--- src/rtl/demux1x32_frame.sv ---
// rtl/demux1x32_frame.sv - registered 1:32 bit demultiplexer with frame assembly
// Routes one serial bit per beat to a lane and hands off a full 32-bit word.
module demux1x32_frame #(
   parameter logic [31:0] RESET_VAL = 32'h0000_0000
) (
   input  logic        clk,
   input  logic        rst_n,
   input  logic        in_bit,
   input  logic [4:0]  sel,
   input  logic        in_valid,
   output logic        in_ready,
   input  logic        auto_inc,
   input  logic        clear,
   output logic [31:0] lanes,
   output logic [31:0] lane_mask,
   output logic [31:0] word,
   output logic        word_valid,
   input  logic        word_ready,
   output logic        dup_err
);

   logic [31:0] r_lanes;
   logic [31:0] r_mask;
   logic [4:0]  r_ptr;
   logic [31:0] r_word;
   logic        r_word_valid;
   logic        r_dup_err;

   logic        w_accept;
   logic [4:0]  w_idx;
   logic [31:0] w_onehot;
   logic [31:0] w_lanes_next;
   logic        w_dup;
   logic        w_complete;
   logic        w_drain;

   assign in_ready     = ~clear & (~r_word_valid | word_ready);
   assign w_accept     = in_valid & in_ready;
   assign w_idx        = auto_inc ? r_ptr : sel;
   assign w_onehot     = 32'd1 << w_idx;
   assign w_lanes_next = (r_lanes & ~w_onehot) | (in_bit ? w_onehot : 32'd0);
   assign w_dup        = |(r_mask & w_onehot);
   assign w_complete   = w_accept & ((r_mask | w_onehot) == 32'hFFFF_FFFF);
   assign w_drain      = r_word_valid & word_ready;

   always_ff @(posedge clk or negedge rst_n) begin
      if (!rst_n) begin
         r_lanes      <= RESET_VAL;
         r_mask       <= 32'd0;
         r_ptr        <= 5'd0;
         r_word       <= 32'd0;
         r_word_valid <= 1'b0;
         r_dup_err    <= 1'b0;
      end else if (clear) begin
         // Abort the frame only; a pending word still drains.
         r_mask    <= 32'd0;
         r_ptr     <= 5'd0;
         r_dup_err <= 1'b0;
         if (w_drain) begin
            r_word_valid <= 1'b0;
         end
      end else begin
         r_dup_err <= w_accept & w_dup;
         if (w_accept) begin
            r_lanes <= w_lanes_next;
            if (w_complete) begin
               r_word       <= w_lanes_next;
               r_word_valid <= 1'b1;
               r_mask       <= 32'd0;
               r_ptr        <= 5'd0;
            end else begin
               r_mask <= r_mask | w_onehot;
               if (auto_inc) begin
                  r_ptr <= r_ptr + 5'd1;
               end
            end
         end
         if (w_drain && !w_complete) begin
            r_word_valid <= 1'b0;
         end
      end
   end

   assign lanes      = r_lanes;
   assign lane_mask  = r_mask;
   assign word       = r_word;
   assign word_valid = r_word_valid;
   assign dup_err    = r_dup_err;

endmodule

--- config.mk ---
export PLATFORM = asap7
export DESIGN_NAME = demux1x32_frame
export DESIGN_NICKNAME = d
export VERILOG_FILES = /design/src/rtl/demux1x32_frame.sv
export SDC_FILE = /design/constraint.sdc
export NUM_CORES = 1
export LEC_CHECK = 0
export ABC_CLOCK_PERIOD_IN_PS = 475
export BUFFER_PORTS_ARGS = -buffer_cell BUFx2_ASAP7_75t_R
export CORE_AREA = 1 1 20.9 17.2
export CORNER = BC
export CTS_CLUSTER_DIAMETER = 8
export DETAILED_ROUTE_END_ITERATION = 7
export DIE_AREA = 0 0 21.9 18.2
export SYNTH_ARGS = -nofsm -noshare
export SYNTH_HDL_FRONTEND = slang
export SYNTH_SLANG_ARGS = --single-unit
--- constraint.sdc ---
# times in ps, capacitances in fF
create_clock -name clk -period 475 [get_ports clk]
set_clock_uncertainty 20 [all_clocks]
set_input_delay 71.25 -clock clk [delete_from_list [all_inputs] [get_ports clk]]
set_output_delay 71.25 -clock clk [all_outputs]
set_load 3 [all_outputs]
## Yosys cells after proc, flatten, opt, wreduce, memory -nomap -nowiden

Cells that the tools add are included.

- $add $sub $neg: 1
- Equality and inequality tests: 2
- Shifts and indexed selects: 1
- Mux-type cells: 15
- Bitwise gates (word level): 13
- Reduce and logical (&&, ||, !) cells: 11

Operators by type and width:

| cell | count |
|---|---|
| $mux 32 | 4 |
| $and 32x32->32 | 2 |
| $or 32x32->32 | 2 |
| $eq 32x32->1 const B | 1 |
| $not 32->32 | 1 |
| $reduce_or 32->1 | 1 |
| $shl 1x5->32 const A | 1 |
| $mux 5 | 5 |
| $reduce_bool 3->1 | 3 |
| $mux 1 | 6 |
| $reduce_and 3->1 | 2 |
| $add 5x1->5 const B | 1 |
| $and 1x1->1 | 5 |
| $reduce_and 2->1 | 2 |
| $ne 2x1->1 const B | 1 |
| $not 1->1 | 2 |
| $reduce_bool 2->1 | 1 |
| $logic_and 1x1->1 | 1 |
| $logic_not 1->1 | 1 |
| $or 1x1->1 | 1 |

- Bits in registers: 103
- Input port bits: 12
- Output and inout port bits: 99
- Word-level logic and storage cells: 49

## Longest topological paths before layout

Gate-level depths: netlist (run 1).

- Word-level depth: 9
- Depth in mapped cells: 13
- Gate-level depth less buffers: 8

## Least setup slack after synthesis (run 1)

Ideal clock, no wire load.

- Path kind: input to register
- Start: input port auto_inc
- End: register r_word[20] (netlist: word[20])
- Library setup time: 15.0 ps
- Arrival time: 322.8 ps
- Data required time: 440.0 ps
- Slack: 117.2 ps
- Stages: 11
- Path buffers: 4
- Cell sequence: BUFx6f > BUFx2 > OR3x1 > AO22x2 > AO222x2 > OR5x1 > OR2x2 > BUFx6f > BUFx2 > OA21x2 > AOI21x1

- Longest elaborated chain between the ends: 6
- Elaborated cells between the ends (all ways): 10
- Classes of those cells: eq/ne (1); shift (1); mux (2); bitwise (5); reduce/logical (1)

RTL lines:

| what | line | text |
|---|---|---|
| from (decl) | 12 | `input logic auto_inc,` |
| $mux 5 (*) | 39 | `assign w_idx = auto_inc ? r_ptr : sel;` |
| $shl 1x5->32 (*) | 40 | `assign w_onehot = 32'd1 << w_idx;` |
| $or 32x32->32 | 43 | `assign w_complete = w_accept & ((r_mask \| w_onehot) == 32'hFFFF_FFFF);` |
| $eq 32x32->1 | 43 |  |
| $and 1x1->1 | 43 |  |
| $reduce_and 3->1 (no line) | - |  |
| to (signal assigned) | 67 | `r_word <= w_lanes_next;` |
| to (decl) | 25 | `logic [31:0] r_word;` |

Every way passes the cells marked *; elsewhere a longest branch is shown, timed or not.
A chain may end at the register's enable or synchronous reset.

## Worst setup path after layout (run 1)

- Start: register r_ptr[0]
- End: register r_word[9] (netlist: word[9])

- Longest elaborated chain between the ends: 6
- Elaborated cells between the ends (all ways): 10
- Classes of those cells: eq/ne (1); shift (1); mux (2); bitwise (5); reduce/logical (1)

RTL lines:

| what | line | text |
|---|---|---|
| from (decl) | 24 | `logic [4:0] r_ptr;` |
| from (signal assigned) | 74 | `r_ptr <= r_ptr + 5'd1;` |
| $mux 5 (*) | 39 |  |
| $shl 1x5->32 (*) | 40 |  |
| $or 32x32->32 | 43 |  |
| $eq 32x32->1 | 43 |  |
| $and 1x1->1 | 43 |  |
| $reduce_and 3->1 (no line) | - |  |

Marks and branches as above.

==> results of run 1 <==
## where the power goes
part	switching, mW	internal (mW)
Clock	0.122	0.0770
Combinational	0.124	0.0920
Sequential	0.0327	0.287
Total	0.279	0.456
## final timing paths
check	from	to	slack, ps	depth (start not counted)
hold reg to reg	lanes[27]	word[27]	27	2
setup reg to reg	r_ptr[0]	word[9]	80	9
hold / removal	word_ready	word_valid	20	3
setup / recovery	r_ptr[0]	word[9]	80	9
max in group asynchronous	rst_n	lanes[11]	353	2
min in group asynchronous	rst_n	r_ptr[2]	20	2
## metal layers
layer	routed length (µm)	vias to the layer above
M7	0	-
M6	0	0
M5	66	0
M4	303	81
M3	1150	536
M2	1070	4177
M1	-	2656
## layout make-up
type | count | area, µm²
clock buffers | 11 | 1.33
clock inverters | 5 | 0.671
fillers | 1597 | 208
inverters | 110 | 4.86
multi-input cells | 438 | 45.6
flip-flops and latches | 103 | 39.0
well taps | 118 | 3.44
tie cells | 103 | 4.51
repair buffers | 120 | 9.07
## registers in the layout, summed over array words and instances, names as in the netlist
name	flops
word	32
lanes	32
r_ptr	5
word_valid	1
lane_mask	32
dup_err	1
## placed cells by master (no fill, tap or decap), types with 2 or more instances in the layout
| cell type | instances |
|---|---|
| BUFx3 | 7 |
| OAI21x1 | 7 |
| AND2x2 | 18 |
| BUFx4 | 9 |
| OR2x2 | 23 |
| AOI211x1 | 11 |
| OR4x1 | 11 |
| OA22x2 | 13 |
| OA33x2 | 3 |
| INVx3 | 2 |
| OA222x2 | 2 |
| DFFASRHQNx1 | 103 |
| AO21x1 | 69 |
| AND3x1 | 4 |
| BUFx2 | 110 |
| AND4x1 | 5 |
| BUFx6f | 3 |
| OA21x2 | 60 |
| OR3x1 | 30 |
| AOI21x1 | 30 |
| OR5x1 | 6 |
| AND5x1 | 2 |
| OAI22x1 | 9 |
| OA211x2 | 12 |
| NAND2x1 | 24 |
| AO221x1 | 5 |
| TIEHIx1 | 103 |
| INVx4 | 2 |
| INVx1 | 108 |
| AO22x1 | 25 |
| NOR2x1 | 60 |
## through the flow
| stage | util, % | cells |
|---|---|---|
| 2_1_floorplan | - | 796 |
| 3_3_place_gp | 33.7 | 992 |
| 3_5_place_dp | 33.7 | 992 |
| 4_1_cts | 34.3 | 1008 |
| 5_1_grt | 34.3 | 1008 |
| 6_report | 34.3 | 1008 |
## worst max-delay path, delay by kind of cell (launching register included)
| family | cells | cell delay (ps) |
|---|---|---|
| compound gates | 3 | 80 |
| flops | 1 | 69 |
| buf+inv | 2 | 57 |
| simple gates | 4 | 148 |
## cells by family after synthesis
kind of cell	count (synthesis)
xor+xnor	1
compound gates	250
simple gates	187
other cells	1
buf+inv	152
flops	103
==> flow_metrics.tcl, run 1 <==
set metrics [dict create \
    setup_viol 0 \
    start_util_pct 29.6 \
    cp_max_fo 15 \
    synth_comb_area_leader "compound AO/OA/AOI/OAI gates" \
    power_density_nw_per_um2 6770 \
    die_h_um 18.2 \
    cts_buffers 9 \
    syn-mean-instance-area_um2 0.135 \
    async_flop_share_pct 100 \
    cp-start-kind "flip-flop" \
    syn-cell-area_um2 93.8 \
    slew_headroom_pct 28.5 \
    drv_cap 0 \
    p_leak_nw 58.8 \
    critPathArrivalTime_ps 422 \
    busiest_layer "M2" \
    crit_chain "INVx1 -> OR3x1 -> AO22x2 -> AO222x2 -> OR5x1 -> OR2x2 -> NOR2x2 -> BUFx3 -> AOI21x1" \
    wirelength_mm 2.59 \
    route.detailed.wl_per_inst_um 2.57 \
    grt_pass1_wl_mm 3.84 \
    hpwl_mm 1.92 \
    m4_usage_pct 3.02 \
    drt_iter0_drc 165 \
    synth_xor_area_share_pct 0.171 \
    fp.dieArea_um2 399 \
    drc_errors 0 \
    ctsResizeCount 0 \
    fin_crit_sh_pct 83.1 \
    track_usage_pct 7.82 \
    ant_nets 0 \
    vias_per_cell 7.39 \
    final-max-slew-violation-count 0 \
    dpl-instance-area_um2 107 \
    synth_ff_type "DFFASRHQNx1" \
    nNetsFinal 897 \
    grt-ovfl-total 0 \
    cts_hold_buffers 0 \
    grt_pass1_vias 6496 \
    tns_ps 0 \
    synth_seq_area_share_pct 41.6 \
    fp-row-count 59 \
    grt_max_degree 104 \
    slowest_stage "DFFASRHQNx1" \
    yosysTopAreaCellShare_pct 41.6 \
    synthTopCellsByArea "DFFASRHQNx1 42%, OA21x2 6.5%, AO21x1 6.4%" \
    synth_compound_area_share_pct 30.3 \
    worst_slew_pin_slew_ps 229 \
    io_buffers 110 \
    worstPathRequired_ps 502 \
    cts_root_buffer "BUFx4" \
    globalplace.congestion 0.599 \
    synth_warnings 1 \
    synth_area_leader_cell "DFFASRHQNx1" \
    timing.fmax_mhz 2530 \
    clock_path_buffers 2 \
    cts.htree.levels 3 \
    power_mw 0.735 \
    outcome "finished, final reports clean" \
    syn_to_final_growth_pct 15.7 \
    synth-simple-area-share_pct 18.1 \
    timing.final.crit_period_ps 395 \
    cts_tree "done" \
    path_clk_slew_ps 22 \
    hold_class "in -> reg" \
    slowest_delay_ps 69 \
    io_pins 111 \
    ys_ff_latch 103 \
    m2_usage_pct 19.7 \
    worstSetupPathType "reg -> reg" \
    grtUsagem3_pct 14.1 \
    pre_cts_ws_ps 45.9 \
    whs_ps 19.9 \
    dr_total_vias 7450 \
    clock-sinks 103 \
    end_kind "flip-flop" \
    stdcell_area_um2 109 \
    cts_setup_buffers 0 \
    yosys.cell_count.top_type "INVx1" \
    diodes 0 \
    rsz0062_at_grt "false" \
    synthTopCellsByCount "108 x INVx1, 103 x DFFASRHQNx1, 69 x AO21x1" \
    clk_latency_ps 53 \
    core_area_um2 317 \
    setup_slack_ps 80.1 \
    synth_cell_type_count 39 \
    drtPass1Iterations 4 \
    yosys.area_share.adder_pct 0 \
    synthCells 694 \
    finalHoldViolCount 0 \
    drive_above_1_share_pct 30.9 \
    fp.dieW_um 21.9 \
    max-vdd-ir-drop_mv 1.62 \
]
(Power assumes the default switching activity.)
==> run 2, diff against run 1 <==
--- a/config.mk
+++ b/config.mk
@@ -5,7 +5,7 @@
 export SDC_FILE = /design/constraint.sdc
 export NUM_CORES = 1
 export LEC_CHECK = 0
-export ABC_CLOCK_PERIOD_IN_PS = 475
+export ABC_CLOCK_PERIOD_IN_PS = 355
 export BUFFER_PORTS_ARGS = -buffer_cell BUFx2_ASAP7_75t_R
 export CORE_AREA = 1 1 20.9 17.2
 export CORNER = BC
==> constraint.sdc (replaced) <==
# times in ps, capacitances in fF
create_clock -name clk -period 355 [get_ports clk]
set_clock_uncertainty 20 [all_clocks]
set_input_delay 53.25 -clock clk [delete_from_list [all_inputs] [get_ports clk]]
set_output_delay 53.25 -clock clk [all_outputs]
set_load 3 [all_outputs]
==> flow_metrics.tcl, run 2 (synthesis results as in run 1) <==
set metrics [dict create \
    path_clk_slew_ps 22 \
    grt-ovfl-total 0 \
    clock_path_buffers 2 \
    worstPathRequired_ps 380 \
    fp-row-count 59 \
    grt_pass1_vias 6820 \
    cp_max_fo 22 \
    core_area_um2 317 \
    swShare_pct 37.2 \
    grt_max_degree 39 \
    dr_total_vias 7619 \
    cpMostUsedCell "AO22x1" \
    drc_errors 0 \
    place_inst 1032 \
    finalHoldViolCount 0 \
    power_density_nw_per_um2 8780 \
    grt_pass1_wl_mm 3.90 \
    clk_latency_ps 53 \
    m4_usage_pct 2.53 \
    ant_nets 0 \
    clock-sinks 103 \
    crit_cells 9 \
    cts_root_buffer "BUFx4" \
    fin_crit_sh_pct 96.2 \
    pre_cts_ws_ps 8.71 \
    nNetsFinal 940 \
    setup_viol 0 \
    reg2regPathDepth 9 \
    worst-path-buf-inv 2 \
    p_int_mw 0.621 \
    cts_buffers 9 \
    timing.final.crit_period_ps 342 \
    hold_class "in -> async" \
    slowest_stage "DFFASRHQNx1" \
    fp.dieArea_um2 399 \
    syn_to_final_growth_pct 20.0 \
    finalNonFillerCells 1050 \
    wirelength_mm 2.61 \
    layout_common_cells "110 x BUFx2, 108 x INVx1, 103 x DFFASRHQNx1, 103 x TIEHIx1, 69 x AO21x1" \
    final-max-slew-violation-count 0 \
    ctsResizeCount 0 \
    drt_iter0_drc 198 \
    power.switching_mw 0.367 \
    worstSetupPathType "reg -> reg" \
    max-vdd-ir-drop_mv 2.10 \
    busiest_layer "M2" \
    rsz0062_at_grt "false" \
    setup_slack_ps 13.4 \
    io_buffers 110 \
    io_pins 111 \
    track_usage_pct 7.91 \
    worst_slew_pin_slew_ps 126 \
    cts.htree.levels 3 \
    end_kind "flip-flop" \
    cp_top_family "simple AND/OR/NAND/NOR gates" \
    drv_cap 0 \
    outcome "finished, final reports clean" \
    pwr-share-seq_pct 42.4 \
    route.detailed.wl_per_inst_um 2.49 \
    vias_per_cell 7.26 \
    crit_chain "INVx1 -> OR3x1 -> AO22x1 -> AO22x1 -> OR5x1 -> OR4x1 -> NOR2x2 -> BUFx24 -> AOI21x1" \
    start_util_pct 29.6 \
    utilization_pct 35.6 \
    slowest_delay_ps 67 \
    cts_hold_buffers 0 \
    drive_above_1_share_pct 34.0 \
    p_comb_share_pct 32.1 \
    critPathArrivalTime_ps 366 \
    slew_headroom_pct 60.7 \
    drtPass1Iterations 4 \
    die_h_um 18.2 \
    cts_tree "done" \
    tns_ps 0 \
    m2_usage_pct 19.9 \
    final_common_cell "BUFx2" \
    timing.fmax_mhz 2930 \
    p_leak_nw 65.5 \
    hpwl_mm 1.99 \
    area.sequential_um2 39.0 \
    diodes 0 \
    multi_input_area_um2 45.6 \
    fp.dieW_um 21.9 \
    cts_setup_buffers 0 \
    cp-start-kind "flip-flop" \
    globalplace.congestion 0.597 \
    fillerInstances 1626 \
    p_clk_share_pct 25.5 \
    grtUsagem3_pct 14.8 \
]
==> run 2: area by class of cell <==
type                       count  area share (%)
clock inverter                 4           0.298
tap                          118            3.06
sequential                   103            34.7
inverter                     110            4.31
multi-input combinational    438            40.5
timing repair buffer         163            12.0
clock buffer                  11            1.18
tie                          103            4.00
==> run 2: final timing paths <==
kind | start | end | slack (ps)
max in group asynchronous | rst_n | lane_mask[19] | 235
min in group clk | word_ready | word_valid | 2
min reg2reg | lanes[18] | word[18] | 27
min | rst_n | r_ptr[2] | 2
max reg2reg | r_ptr[2] | word[10] | 13
max | r_ptr[2] | word[10] | 13
==> run 2: worst reg2reg max path: cells and delay by family (launching register included) <==
kind,cells,stage delay [ps]
DFF,1,67
AOI/OAI and AO/OA,3,77
buffers and inverters,2,44
and+or+nand+nor,4,128
==> run 2: metrics by stage <==
| stage | instance area (µm²) | hold WS [ps] | total power, mW |
|---|---|---|---|
| 4_1_cts | 112 | 0.802 | 0.984 |
| 6_report | 113 | 1.90 | 0.989 |
| 3_3_place_gp | 111 | 28.3 | 0.738 |
| 2_1_floorplan | 98.3 | 16.3 | 0.654 |
| 5_1_grt | 113 | 0.265 | 1.02 |
| 3_5_place_dp | 111 | 28.3 | 0.739 |
==> run 2: layer usage <==
metal	routed length [µm]	vias up
M1	-	2741
M2	1110	4261
M3	1170	542
M4	259	75
M5	67	0
M6	0	0
M7	0	-
==> run 2: power by group through the flow <==
stage	sequential [mW]	clock, mW	combinational (mW)
6_report	0.419	0.252	0.317
5_1_grt	0.422	0.266	0.332
4_1_cts	0.425	0.254	0.305
3_5_place_dp	0.435	0	0.304
3_3_place_gp	0.435	0	0.303
2_1_floorplan	0.423	0	0.231
==> run 3, diff against run 2 <==
--- a/config.mk
+++ b/config.mk
@@ -7,11 +7,11 @@
 export LEC_CHECK = 0
 export ABC_CLOCK_PERIOD_IN_PS = 355
 export BUFFER_PORTS_ARGS = -buffer_cell BUFx2_ASAP7_75t_R
-export CORE_AREA = 1 1 20.9 17.2
+export CORE_AREA = 1 1 19.8 18.1
 export CORNER = BC
 export CTS_CLUSTER_DIAMETER = 8
 export DETAILED_ROUTE_END_ITERATION = 7
-export DIE_AREA = 0 0 21.9 18.2
+export DIE_AREA = 0 0 20.8 19.1
 export SYNTH_ARGS = -nofsm -noshare
 export SYNTH_HDL_FRONTEND = slang
 export SYNTH_SLANG_ARGS = --single-unit
==> flow_metrics.tcl, run 3 (synthesis results as in run 1) <==
set metrics [dict create \
    outcome "finished, final reports clean" \
    syn_to_final_growth_pct 20.5 \
    finalNonFillerCells 1066 \
    route.detailed.wl_per_inst_um 2.44 \
    dr_total_vias 7627 \
    slew_headroom_pct 44.9 \
    dpl-instance-area_um2 111 \
    tns_ps 0 \
    max-vdd-ir-drop_mv 2.02 \
    end_kind "flip-flop" \
    ant_nets 0 \
    fp.dieArea_um2 397 \
    grt_pass1_vias 6680 \
    grt_max_degree 42 \
    power_density_nw_per_um2 8690 \
    drv_cap 0 \
    final-max-slew-violation-count 0 \
    stdcell_area_um2 113 \
    worstPathRequired_ps 373 \
    cp_max_fo 26 \
    reg2regPathDepth 9 \
    globalplace.congestion 0.595 \
    timing.fmax_mhz 2920 \
    wirelength_mm 2.60 \
    hpwl_mm 2.00 \
    start_util_pct 29.4 \
    timing.final.crit_period_ps 343 \
    r2r_slack_ps 12 \
    layout_common_cells "112 x BUFx2, 108 x INVx1, 103 x DFFASRHQNx1, 103 x TIEHIx1, 69 x AO21x1" \
    fp-row-count 63 \
    cts_hold_buffers 0 \
    vias_per_cell 7.15 \
    power_mw 0.982 \
    cts_root_buffer "BUFx4" \
    reg2reg_to "word[9]" \
    finalHoldViolCount 0 \
    drtPass1Iterations 3 \
    cts_buffers 9 \
    die_h_um 19.1 \
    fp.dieW_um 20.8 \
    final_common_cell "BUFx2" \
    track_usage_pct 7.73 \
    place_inst 1049 \
    diodes 0 \
    clock-sinks 103 \
    critPathArrivalTime_ps 361 \
    grt-ovfl-total 0 \
    r2r-start "r_ptr[1]" \
    grt_pass1_wl_mm 3.82 \
    drc_errors 0 \
    nNetsFinal 948 \
    cts_tree "done" \
    hold_class "in -> async" \
    p_leak_nw 65.8 \
    worst_slew_pin_slew_ps 176 \
    fin_crit_sh_pct 96.6 \
    clock_path_buffers 2 \
    cts.htree.levels 3 \
    rsz0062_at_grt "false" \
    cts_setup_buffers 0 \
    setup_viol 0 \
    path_clk_slew_ps 25 \
    core_area_um2 319 \
    cp-start-kind "flip-flop" \
    drive_above_1_share_pct 34.6 \
    clk_latency_ps 51 \
    io_pins 111 \
    io_buffers 110 \
    ctsResizeCount 0 \
    worstSetupPathType "reg -> reg" \
    drt_iter0_drc 223 \
]
run 3: cell type report:
cell class,count,area (µm²)
fillers,1673,206
multi-input cells,438,45.6
flip-flops and latches,103,39.0
repair buffers,171,13.7
inverters,110,4.86
tie cells,103,4.51
well taps,126,3.67
clock buffers,11,1.33
clock inverters,4,0.335
run 3: stage by stage:
step / hold WS [ps] / worst slack (ps) / util, %
2_1_floorplan: 16.3 / 15.2 / -
3_3_place_gp: 28.8 / 4.77 / 34.9
3_5_place_dp: 28.5 / 3.24 / 34.9
4_1_cts: 0.474 / 18.9 / 35.4
5_1_grt: 9.35 / 7.66 / 35.5
6_report: 6.83 / 12.0 / 35.5
run 3: per-layer routing:
metal	global-route usage [%]	wire length [µm]
M6	0	0
M2	18.9	1070
M5	1.90	75
M7	0	0
M4	2.02	233
M3	14.9	1220
run 3: how the worst max path moves through the flow:
stage | from | endpoint | slack, ps
5_1_grt | r_ptr[1] | word[9] | 8
4_1_cts | r_ptr[1] | lane_mask[25] | 19
3_5_place_dp | auto_inc | lane_mask[3] | 3
6_report | r_ptr[1] | word[9] | 12
2_1_floorplan | auto_inc | word[20] | 15
3_3_place_gp | auto_inc | lane_mask[9] | 5
run 3: where the power goes:
part	internal, mW	leakage (nW)	switching (mW)	total [mW]
Sequential	0.383	11.9	0.0412	0.424
Combinational	0.132	52.6	0.172	0.304
Clock	0.0998	1.31	0.154	0.254
run 3: critical path: stages, from the launching register on:
cell and delay [ps]:
DFFASRHQNx1 68, INVx2 20, OA33x2 37, OR2x2 25, AO22x1 22, OR5x1 32
OR4x1 37, BUFx6f 24, OA21x2 23, AOI21x1 9
